File: src/rtl/hazard_pkg.sv
// Shared definitions for the LEGv8 hazard controller and its neighbours
// (the forwarding unit reuses XZR).
package hazard_pkg;

   // Sequencer states, 2-bit encoding
   typedef enum logic [1:0] {
      ST_RUN      = 2'd0,
      ST_MEM_WAIT = 2'd1,
      ST_ERROR    = 2'd2
   } hazState_t;

   // Zero register: never written, so never the source of a hazard
   localparam logic [4:0] XZR = 5'd31;

   // Load in EX whose destination feeds either source of the instruction in ID
   function automatic logic loadUseHazard(
      input logic       memRead,
      input logic [4:0] rd,
      input logic [4:0] rn,
      input logic [4:0] rm
   );
      return memRead && (rd != XZR) && ((rd == rn) || (rd == rm));
   endfunction

endpackage

File: src/rtl/sat_counter.sv
// Saturating up-counter used for the stall and flush performance counters.
module sat_counter #(
   parameter int CNT_W = 16
) (
   input  logic             clk,
   input  logic             reset,
   input  logic             inc,
   input  logic             clear,
   output logic [CNT_W-1:0] count
);

   // Count up on inc, stick at all-ones instead of wrapping
   always_ff @(posedge clk or posedge reset) begin
      if (reset)
         count <= '0;
      else if (clear)
         count <= '0;
      else if (inc && (count != '1))
         count <= count + CNT_W'(1);
   end

endmodule

File: src/rtl/pipeline_hazard_controller.sv
// Stall/flush sequencer for the five-stage LEGv8 pipeline: load-use bubbles,
// taken-branch flushes, and whole-pipeline freeze on data-memory wait states.
module pipeline_hazard_controller
   import hazard_pkg::*;
#(
   parameter int MEM_TIMEOUT = 16,
   parameter int CNT_W       = 16
) (
   input  logic             clk,
   input  logic             reset,
   input  logic [4:0]       IFID_RegisterRn,
   input  logic [4:0]       IFID_RegisterRm,
   input  logic [4:0]       IDEX_RegisterRd,
   input  logic             IDEX_MemRead,
   input  logic             EXMEM_MemAccess,
   input  logic             EXMEM_BranchTaken,
   input  logic             dmem_ready,
   output logic             PCWrite,
   output logic             IFID_Write,
   output logic             IDEX_Write,
   output logic             EXMEM_Write,
   output logic             IDEX_Bubble,
   output logic             IFID_Flush,
   output logic             IDEX_Flush,
   output logic             EXMEM_Flush,
   output logic             MEMWB_Bubble,
   output logic             mem_error,
   output logic [CNT_W-1:0] stall_cycles,
   output logic [CNT_W-1:0] flush_count
);

   localparam int WAIT_W = $clog2(MEM_TIMEOUT + 1);

   hazState_t         stateReg, stateNext;
   logic [WAIT_W-1:0] waitCntReg, waitCntNext;
   logic              memErrorReg, memErrorNext;

   logic loadUse;
   logic memWait;
   logic freeze;
   logic evalRun;
   logic branchFlush;
   logic luStall;

   assign loadUse = loadUseHazard(IDEX_MemRead, IDEX_RegisterRd,
                                  IFID_RegisterRn, IFID_RegisterRm);
   assign memWait = EXMEM_MemAccess && !dmem_ready;

   // State, wait counter and sticky error flag
   always_ff @(posedge clk or posedge reset) begin
      if (reset) begin
         stateReg    <= ST_RUN;
         waitCntReg  <= '0;
         memErrorReg <= 1'b0;
      end else begin
         stateReg    <= stateNext;
         waitCntReg  <= waitCntNext;
         memErrorReg <= memErrorNext;
      end
   end

   // Next state: enter wait on a stalled access, leave on ready, give up on timeout.
   // The timeout compares the count this cycle would produce, so the error is
   // flagged after exactly MEM_TIMEOUT frozen cycles.
   always_comb begin
      stateNext    = stateReg;
      waitCntNext  = waitCntReg;
      memErrorNext = memErrorReg;
      case (stateReg)
         ST_RUN: begin
            if (memWait) begin
               stateNext   = ST_MEM_WAIT;
               waitCntNext = WAIT_W'(1);
            end
         end
         ST_MEM_WAIT: begin
            if (dmem_ready) begin
               stateNext   = ST_RUN;
               waitCntNext = '0;
            end else if (waitCntReg == WAIT_W'(MEM_TIMEOUT - 1)) begin
               stateNext    = ST_ERROR;
               waitCntNext  = WAIT_W'(MEM_TIMEOUT);
               memErrorNext = 1'b1;
            end else begin
               waitCntNext = waitCntReg + WAIT_W'(1);
            end
         end
         ST_ERROR: begin
            memErrorNext = 1'b1;
         end
         default: begin
            stateNext   = ST_RUN;
            waitCntNext = '0;
         end
      endcase
   end

   // Mealy control outputs; memory freeze beats branch flush beats load-use bubble.
   // While reset is held the pipeline runs free with no flushes or bubbles.
   always_comb begin
      freeze  = 1'b0;
      evalRun = 1'b0;
      case (stateReg)
         ST_RUN: begin
            freeze  = memWait;
            evalRun = !memWait;
         end
         ST_MEM_WAIT: begin
            // EX/MEM held still, so a pending branch is only acted on once ready
            freeze  = !dmem_ready;
            evalRun = dmem_ready;
         end
         ST_ERROR: begin
            freeze = 1'b1;
         end
         default: begin
            evalRun = 1'b1;
         end
      endcase

      if (reset) begin
         freeze  = 1'b0;
         evalRun = 1'b0;
      end

      branchFlush = evalRun && EXMEM_BranchTaken;
      // A dependent instruction that is being flushed needs no bubble
      luStall     = evalRun && !EXMEM_BranchTaken && loadUse;

      PCWrite      = !(freeze || luStall);
      IFID_Write   = !(freeze || luStall);
      IDEX_Write   = !freeze;
      EXMEM_Write  = !freeze;
      IDEX_Bubble  = luStall;
      IFID_Flush   = branchFlush;
      IDEX_Flush   = branchFlush;
      EXMEM_Flush  = branchFlush;
      MEMWB_Bubble = freeze;
   end

   assign mem_error = memErrorReg;

   sat_counter #(.CNT_W(CNT_W)) stallCounter (
      .clk   (clk),
      .reset (reset),
      .inc   (!PCWrite),
      .clear (1'b0),
      .count (stall_cycles)
   );

   sat_counter #(.CNT_W(CNT_W)) flushCounter (
      .clk   (clk),
      .reset (reset),
      .inc   (IFID_Flush),
      .clear (1'b0),
      .count (flush_count)
   );

endmodule

File: config.mk
export PLATFORM = ihp-sg13g2
export DESIGN_NAME = pipeline_hazard_controller
export DESIGN_NICKNAME = d
export VERILOG_FILES = /design/src/rtl/hazard_pkg.sv /design/src/rtl/sat_counter.sv /design/src/rtl/pipeline_hazard_controller.sv
export SDC_FILE = /design/constraint.sdc
export NUM_CORES = 1
export LEC_CHECK = 0
export BUFFER_PORTS_ARGS = -buffer_cell sg13g2_buf_4
export CORE_MARGIN = 20
export CORE_UTILIZATION = 35
export DETAILED_ROUTE_END_ITERATION = 16
export REMOVE_ABC_BUFFERS = 1
export SYNTH_ARGS = -nofsm -noshare
export SYNTH_HDL_FRONTEND = slang
export SYNTH_SLANG_ARGS = --single-unit
File: constraint.sdc
create_clock -name clk -period 3.55 [get_ports clk]
set_input_delay 0.8875 -clock clk [delete_from_list [all_inputs] [get_ports clk]]
set_output_delay 0.8875 -clock clk [all_outputs]
set_load 0.03 [all_outputs]
==> results of run 1 <==
cell type report:
class / instances / area (µm²)
inverters: 8 / 45.4
fillers: 602 / 5290
repair buffers: 72 / 973
flip-flops and latches: 40 / 1960
clock buffers: 9 / 131
multi-input cells: 147 / 1600
registers in the layout (all words and copies together), names as in the netlist:
register	count
stallCounter.count	16
mem_error	1
flushCounter.count	16
waitCntReg	5
stateReg	2
cells by family after synthesis:
logic type      count (synthesis)  share of synthesized area (%)
simple gates                   91                           23.2
xor+xnor                       40                           15.8
flops                          40                           53.5
buf+inv                        15                           2.72
compound gates                 14                           3.76
mux                             2                          0.991
power groups by stage:
| stage | sequential [W] | combinational (W) | clock (W) |
|---|---|---|---|
| after detailed placement | 0.000741 | 0.000212 | 0 |
| after floorplan | 0.000779 | 0.0000640 | 0 |
| final | 0.000734 | 0.000208 | 0.000189 |
| after CTS | 0.000734 | 0.000213 | 0.000196 |
| after global routing | 0.000740 | 0.000224 | 0.000209 |
| after global placement | 0.000740 | 0.000209 | 0 |
worst reg2reg max path, delay by kind of cell, from the launching register on:
| family | cells | stage delay (ns) |
|---|---|---|
| AND/OR/NAND/NOR | 2 | 0.34 |
| XOR/XNOR | 1 | 0.12 |
| buffers and inverters | 2 | 0.39 |
| flip-flops | 1 | 0.18 |
| AO/OA/AOI/OAI | 2 | 0.30 |
routing by layer:
layer   wire [µm]  GRT usage, %  up-vias  share of wire (%)
Metal1          -             -      876                  -
Metal2       3800          12.4      689                 54
Metal3       3040          7.69       10                 43
Metal4        147             0        0                2.1
Metal5          0             0        -                  0
through the flow:
step / util (%) / hold WS [ns] / instances / setup slack [ns] / area (µm²)
2_1_floorplan: - / 0.287 / 195 / 0.684 / 3610
3_5_place_dp: 45.8 / 0.288 / 267 / 0.885 / 4580
6_report: 47.1 / 0.295 / 276 / 0.907 / 4710
4_1_cts: 47.1 / 0.300 / 276 / 0.881 / 4710
5_1_grt: 47.1 / 0.314 / 276 / 0.818 / 4710
3_3_place_gp: 45.8 / 0.287 / 267 / 0.896 / 4580
cells in the final DEF, fill, tap and decap left out, types with 4 or more instances in the layout:
| cell | n |
|---|---|
| xnor2_1 | 24 |
| nor2_1 | 9 |
| nand4_1 | 15 |
| o21ai_1 | 6 |
| dfrbpq_1 | 40 |
| nand3_1 | 23 |
| a21oi_1 | 4 |
| xor2_1 | 16 |
| inv_1 | 7 |
| nand2_1 | 14 |
| nand2b_1 | 5 |
| and2_1 | 6 |
| nor3_1 | 6 |
| buf_1 | 10 |
| buf_4 | 71 |
path summary, 6_finish.rpt:
kind                                        from                      to  slack, ns  cells past startpoint
hold reg to reg            flushCounter.count[3]   flushCounter.count[3]       0.29                      1
min in group asynchronous                  reset   flushCounter.count[0]       0.90                      2
hold / removal             flushCounter.count[3]   flushCounter.count[3]       0.29                      1
setup / recovery              IDEX_RegisterRd[0]                 PCWrite       0.91                      8
setup reg to reg                     stateReg[1]   stallCounter.count[1]       2.11                      7
max in group asynchronous                  reset  stallCounter.count[13]       2.01                      5
==> impl_metrics.ini, run 1 <==
[status]
outcome = finished, final reports clean

[floorplan]
die_h_um = 142
ios = 63
num_tap_cells = 0
die_area_um2 = 20300
core_area_um2 = 10000
placementRows = 26
start_util_pct = 36.6
fp.dieW_um = 142

[global_routing]
grt_pass1_vias = 1637
grt_usage_pct = 4.88
grt_first_pass_wirelength_mm = 10.7
antenna_found_initial = 0
overflow = 0
grt_max_degree = 9

[timing]
fin_crit_ns = 2.64
rsz0062_at_grt = false
fin_setup_tns_ns = 0
slew_violations = 0
maxSlewHeadroom_pct = 88.8
finalSetupViolations = 0
period_share_pct = 74.4
clock_skew_ns = 0.00349
drv_fanout = 0
hold_viol = 0
tightestPinTransition_ns = 0.281
fmaxAchievable_ghz = 0.378

[clock_network]
cts-root-buf = buf_4
postCtsHoldBufs = 0
clock_latency_ns = 0.22
cts_tree = done
cts_setup_buffers = 0
cts_buffer_depth = 2
cts_sinks = 40
h-tree-depth = 3
cts_buffers = 9
clkTransAtPathRegs_ns = 0.04
cts_resized = 0

[setup_path]
crit_path_frequent_cell = buf_4
worst_setup_path_end_kind = output pin
crit_type = in2out
cp-start-kind = primary input
critPathArrivalTime_ns = 1.76
crit_path_cell_trace = buf_4 > xor2_1 > nor3_1 > a22oi_1 > o21ai_1 > and2_1 > inv_1 > buf_4
cp_top_family = simple AND/OR/NAND/NOR gates
crit_slowest_cell = o21ai_1
cp.required_ns = 2.66
slowest_delay_ns = 0.16
critPathBufInv = 3
crit_fanout = 3

[yosys]
syn_inst = 202
ys_types = 27
ys_warn_count = 1
netlist_area_um2 = 3660
synth_commonest_cells = 40 x dfrbpq_1, 24 x xnor2_1, 23 x nand3_1
ys_ff_latch = 40
ys_top_cells_by_area = dfrbpq_1 53%, xnor2_1 9.5%, xor2_1 6.3%
synth_top_area_share_pct = 53.5
yosys.area.top_type = dfrbpq_1
yosysSeqAreaShare_pct = 53.5
syn_avg_cell_area_um2 = 18.1
ys.flop_type = dfrbpq_1
yosysMostFrequentCell = dfrbpq_1

[power]
power_w = 0.00113
powerDensity_nw_per_um2 = 240
ir_drop_v = 0.00341
p_seq_share_pct = 64.9
pwr-share-clk_pct = 16.7
p_int_w = 0.000882
leakage_nw = 357
comb_power_share_pct = 18.4
power.switching_w = 0.000248
power.share.switching_pct = 22.0

[hold_path]
hold_path.class = reg2reg

[drt]
ant_nets = 0
drc_errors = 0
initialDrtViolationCount = 62
wl_mm = 6.99
via_per_inst = 5.71
post_drt_wl_per_cell_um = 25.3
via_count = 1575
first_pass_iters = 4

[placed_design]
gp_congestion = 0.488
place.port_buffers = 62
hpwl_mm = 5.72

[cells_and_area]
nets = 299
drive_gt1_share_pct = 27.2
antenna_cells = 0
syn2layout_area_growth_pct = 28.6

[flow_run]
maxCapViolations = 0
Power figures use the tool's default switching activity.
==> run 2, diff against run 1 <==
clock period = 2.4 ns   (was 3.55 ns; I/O delays follow)
==> run 2 against run 1 <==
  * Clock-buffer cell count stayed put
  * Critical path type unchanged
  * Cell count increased by 0.36%
  * Critical path depth stayed put
  * Via count shrank 1.5%
==> impl_metrics.ini, run 2 (same netlist as run 1, synthesis figures left out) <==
[placed_design]
place.port_buffers = 62
hpwl_mm = 5.59
gp_congestion = 0.490

[setup_path]
crit_start = IDEX_RegisterRd[0]
r2r-start = stateReg[1]
crit_path_cell_trace = buf_4 > xor2_1 > nor3_1 > a22oi_1 > o21ai_1 > and2_1 > inv_1 > buf_4
slowest_delay_ns = 0.16
cp.depth = 8
crit_type = in2out
timing.rr.end = stallCounter.count[8]
rr_worst_depth = 7
worst_setup_path_end_kind = output pin
cp_top_family = simple AND/OR/NAND/NOR gates
crit_path_frequent_cell = buf_4
reg2reg_slack_ns = 0.97
crit_fanout = 3
critPathBufInv = 3
cp-start-kind = primary input
cp.required_ns = 1.80
crit_end = PCWrite
crit_slowest_cell = o21ai_1
critPathArrivalTime_ns = 1.46

[floorplan]
core_area_um2 = 10000
start_util_pct = 36.6
die_h_um = 142
num_tap_cells = 0
fp.dieW_um = 142
die_area_um2 = 20300
placementRows = 26
ios = 63

[global_routing]
grt_pass1_vias = 1618
grt_first_pass_wirelength_mm = 10.5
antenna_found_initial = 0
grt_max_degree = 9
grt_usage_pct = 4.82
overflow = 0

[clock_network]
cts_sinks = 40
cts_buffer_depth = 2
cts_tree = done
postCtsHoldBufs = 0
cts_setup_buffers = 0
clkTransAtPathRegs_ns = 0.04
clock_latency_ns = 0.23
h-tree-depth = 3
cts_resized = 0
cts_buffers = 9
cts-root-buf = buf_4

[power]
leakage_nw = 355
power.switching_w = 0.000358
powerDensity_nw_per_um2 = 353
p_seq_share_pct = 65.1
ir_drop_v = 0.00285
pwr-share-clk_pct = 16.4
power.share.switching_pct = 21.5
p_int_w = 0.00131
comb_power_share_pct = 18.4

[drt]
post_drt_wl_per_cell_um = 24.4
drc_errors = 0
via_per_inst = 5.60
initialDrtViolationCount = 63
first_pass_iters = 4
via_count = 1551
ant_nets = 0
wl_mm = 6.77

[timing]
maxSlewHeadroom_pct = 88.1
finalSetupViolations = 0
rsz0062_at_grt = false
tightestPinTransition_ns = 0.298
fmaxAchievable_ghz = 0.485
hold_slack_ns = 0.296
fin_crit_ns = 2.06
clock_skew_ns = 0.00342
slew_violations = 0
drv_fanout = 0
hold_viol = 0
period_share_pct = 85.9
fin_setup_tns_ns = 0

[flow_run]
maxCapViolations = 0

[cells_and_area]
layout_commonest_cell = buf_4
syn2layout_area_growth_pct = 28.8
num-fill-cells = 619
antenna_cells = 0
mostFrequentLayoutCells = 71 x buf_4, 40 x dfrbpq_1, 24 x xnor2_1
drive_gt1_share_pct = 27.1
nets = 300
reg_top3 = flushCounter.count: 16 flops, stallCounter.count: 16 flops, waitCntReg: 5 flops

[status]
outcome = finished, final reports clean

[hold_path]
hold_path.class = reg2reg
hold_start = stallCounter.count[6]
run 2: worst register-to-register path, delay by kind of cell, from the launching register on:
kind	cells	stage delay, ns
xor gates and xnor gates	1	0.12
buffers and inverters	2	0.39
AOI/OAI and AO/OA	2	0.30
and+or+nand+nor	2	0.32
DFF	1	0.18
run 2: layout make-up:
class / count / area (µm²) / area share (%)
Inverter: 8 / 45.4 / 0.961
Clock buffer: 9 / 131 / 2.77
Sequential cell: 40 / 1960 / 41.5
Timing Repair Buffer: 73 / 980 / 20.8
Multi-Input combinational cell: 147 / 1600 / 34.0
run 2: layer usage:
| layer | routed length, µm | GRT usage (%) | vias up |
|---|---|---|---|
| Metal1 | - | - | 881 |
| Metal2 | 3840 | 12.6 | 663 |
| Metal3 | 2880 | 7.27 | 7 |
| Metal4 | 47 | 0.0702 | 0 |
| Metal5 | 0 | 0 | - |
run 2: per-stage QoR:
step	power, W	utilization, %	area, µm²	worst slack [ns]	cells
final	0.00166	47.2	4720	0.338	277
after global routing	0.00173	47.2	4720	0.213	277
after CTS	0.00168	47.2	4720	0.313	277
after detailed placement	0.00141	45.9	4590	0.317	268
after global placement	0.00141	45.9	4590	0.328	268
after floorplan	0.00125	-	3610	0.109	195
run 2: power groups by stage:
stage,logic (W),clock network (W),registers (W)
2_1_floorplan,0.0000946,0,0.00115
3_3_place_gp,0.000311,0,0.00109
3_5_place_dp,0.000314,0,0.00110
4_1_cts,0.000314,0.000285,0.00109
5_1_grt,0.000329,0.000305,0.00109
6_report,0.000307,0.000273,0.00108
run 2: how the worst min path moves through the flow:
stage | end | depth (start not counted)
2_1_floorplan | waitCntReg[3] | 2
3_3_place_gp | flushCounter.count[3] | 1
3_5_place_dp | flushCounter.count[12] | 1
4_1_cts | flushCounter.count[12] | 1
5_1_grt | flushCounter.count[12] | 1
6_report | stallCounter.count[6] | 1
==> run 3, diff against run 2 <==
CORE_ASPECT_RATIO = 1.2   (was unset)
==> run 3 against run 2 <==
  * Combinational power about the same
  * Flip-flop and latch count unchanged
  * Clock power up 2%
  * Cell count down 0.36%
  * First-iteration DRC count down 37%
  * Register-to-register slack worse by 0.03 ns
  * Via count up 0.52%
  * Core utilization up 0.62 points
  * Die area up 0.17%
  * Power up 0.56%
  * Worst hold slack better by 0.00065 ns
  * Sequential share of layout area up 0.064 points
  * Critical endpoint unchanged
==> impl_metrics.ini, run 3 (same netlist as run 1, synthesis figures left out) <==
[clock_network]
cts_buffer_depth = 2
h-tree-depth = 3
cts_resized = 0
cts_sinks = 40
cts-root-buf = buf_4
cts_setup_buffers = 0
cts_buffers = 9
clock_latency_ns = 0.23
clkTransAtPathRegs_ns = 0.04
cts_tree = done
postCtsHoldBufs = 0

[setup_path]
crit_fanout = 3
worst_setup_path_end_kind = output pin
cp-start-kind = primary input
critPathArrivalTime_ns = 1.49
cp.required_ns = 1.80
crit_type = in2out

[cells_and_area]
mostFrequentLayoutCells = 71 x buf_4, 40 x dfrbpq_1, 24 x xnor2_1
reg_top3 = flushCounter.count: 16 flops, stallCounter.count: 16 flops, waitCntReg: 5 flops
final_cells = 276
layout_commonest_cell = buf_4
antenna_cells = 0
syn2layout_area_growth_pct = 28.6
drive_gt1_share_pct = 27.2
nets = 299
fin_util_pct = 47.8

[timing]
drv_fanout = 0
fmaxAchievable_ghz = 0.478
slew_violations = 0
finalSetupViolations = 0
maxSlewHeadroom_pct = 88.1
fin_crit_ns = 2.09
rsz0062_at_grt = false
period_share_pct = 87.1
layout_setup_ws_ns = 0.310
hold_slack_ns = 0.297
hold_viol = 0
clock_skew_ns = 0.00448
fin_setup_tns_ns = 0
tightestPinTransition_ns = 0.298

[placed_design]
dp_cells = 267
gp_congestion = 0.528
place.port_buffers = 62
hpwl_mm = 5.69
place_ws_ns = 0.297

[power]
leakage_nw = 348
p_seq_share_pct = 64.9
comb_power_share_pct = 18.4
p_int_w = 0.00130
powerDensity_nw_per_um2 = 355
power.share.switching_pct = 22.0
pwr-share-clk_pct = 16.7
power.switching_w = 0.000368
ir_drop_v = 0.00404

[global_routing]
overflow = 0
grt_usage_pct = 4.98
grt_pass1_vias = 1704
grt_first_pass_wirelength_mm = 11.1
grt_max_degree = 9
antenna_found_initial = 0

[floorplan]
placementRows = 28
num_tap_cells = 0
ios = 63
die_h_um = 152
start_util_pct = 37.2
core_area_um2 = 9860
fp.dieW_um = 133
die_area_um2 = 20300

[drt]
via_per_inst = 5.65
first_pass_iters = 4
drc_errors = 0
initialDrtViolationCount = 40
post_drt_wl_per_cell_um = 25.3
ant_nets = 0
via_count = 1559
wl_mm = 6.98

[hold_path]
hold_path.class = reg2reg

[flow_run]
maxCapViolations = 0

[status]
outcome = finished, final reports clean
run 3: final timing paths:
kind | start | slack (ns) | to | depth (start not counted)
setup reg to reg | stateReg[1] | 0.94 | stallCounter.count[1] | 7
setup / recovery | IDEX_RegisterRd[0] | 0.31 | PCWrite | 8
max in group asynchronous | reset | 1.24 | mem_error | 4
hold / removal | flushCounter.count[3] | 0.30 | flushCounter.count[3] | 1
min in group asynchronous | reset | 0.66 | waitCntReg[0] | 2
hold reg to reg | flushCounter.count[3] | 0.30 | flushCounter.count[3] | 1
run 3: power by group through the flow:
stage	clock [W]	combinational [W]	sequential (W)
finish	0.000279	0.000308	0.00109
global route	0.000311	0.000332	0.00109
CTS	0.000290	0.000315	0.00109
detailed placement	0	0.000314	0.00110
global placement	0	0.000311	0.00110
floorplan	0	0.0000946	0.00115
run 3: critical path, cell delays in order:
cell	delay, ns
buf_4	0.06
xor2_1	0.10
nor3_1	0.11
a22oi_1	0.11
o21ai_1	0.18
and2_1	0.16
inv_1	0.06
buf_4	0.09
run 3: metal layers:
metal	GRT usage (%)	wire (µm)	vias to the layer above
Metal5	0	0	-
Metal4	0	3	0
Metal3	7.55	2880	4
Metal2	13.0	4090	686
Metal1	-	-	869
run 3: cell type report:
| class | instances | area (µm²) |
|---|---|---|
| Timing Repair Buffer | 72 | 973 |
| Sequential cell | 40 | 1960 |
| Fill cell | 591 | 5140 |
| Multi-Input combinational cell | 147 | 1600 |
| Clock buffer | 9 | 131 |
| Inverter | 8 | 45.4 |
run 3: stage by stage:
stage / area [µm²] / power, W
after detailed placement: 4580 / 0.00141
final: 4710 / 0.00167
after global placement: 4580 / 0.00141
after CTS: 4710 / 0.00169
after floorplan: 3610 / 0.00125
after global routing: 4710 / 0.00174
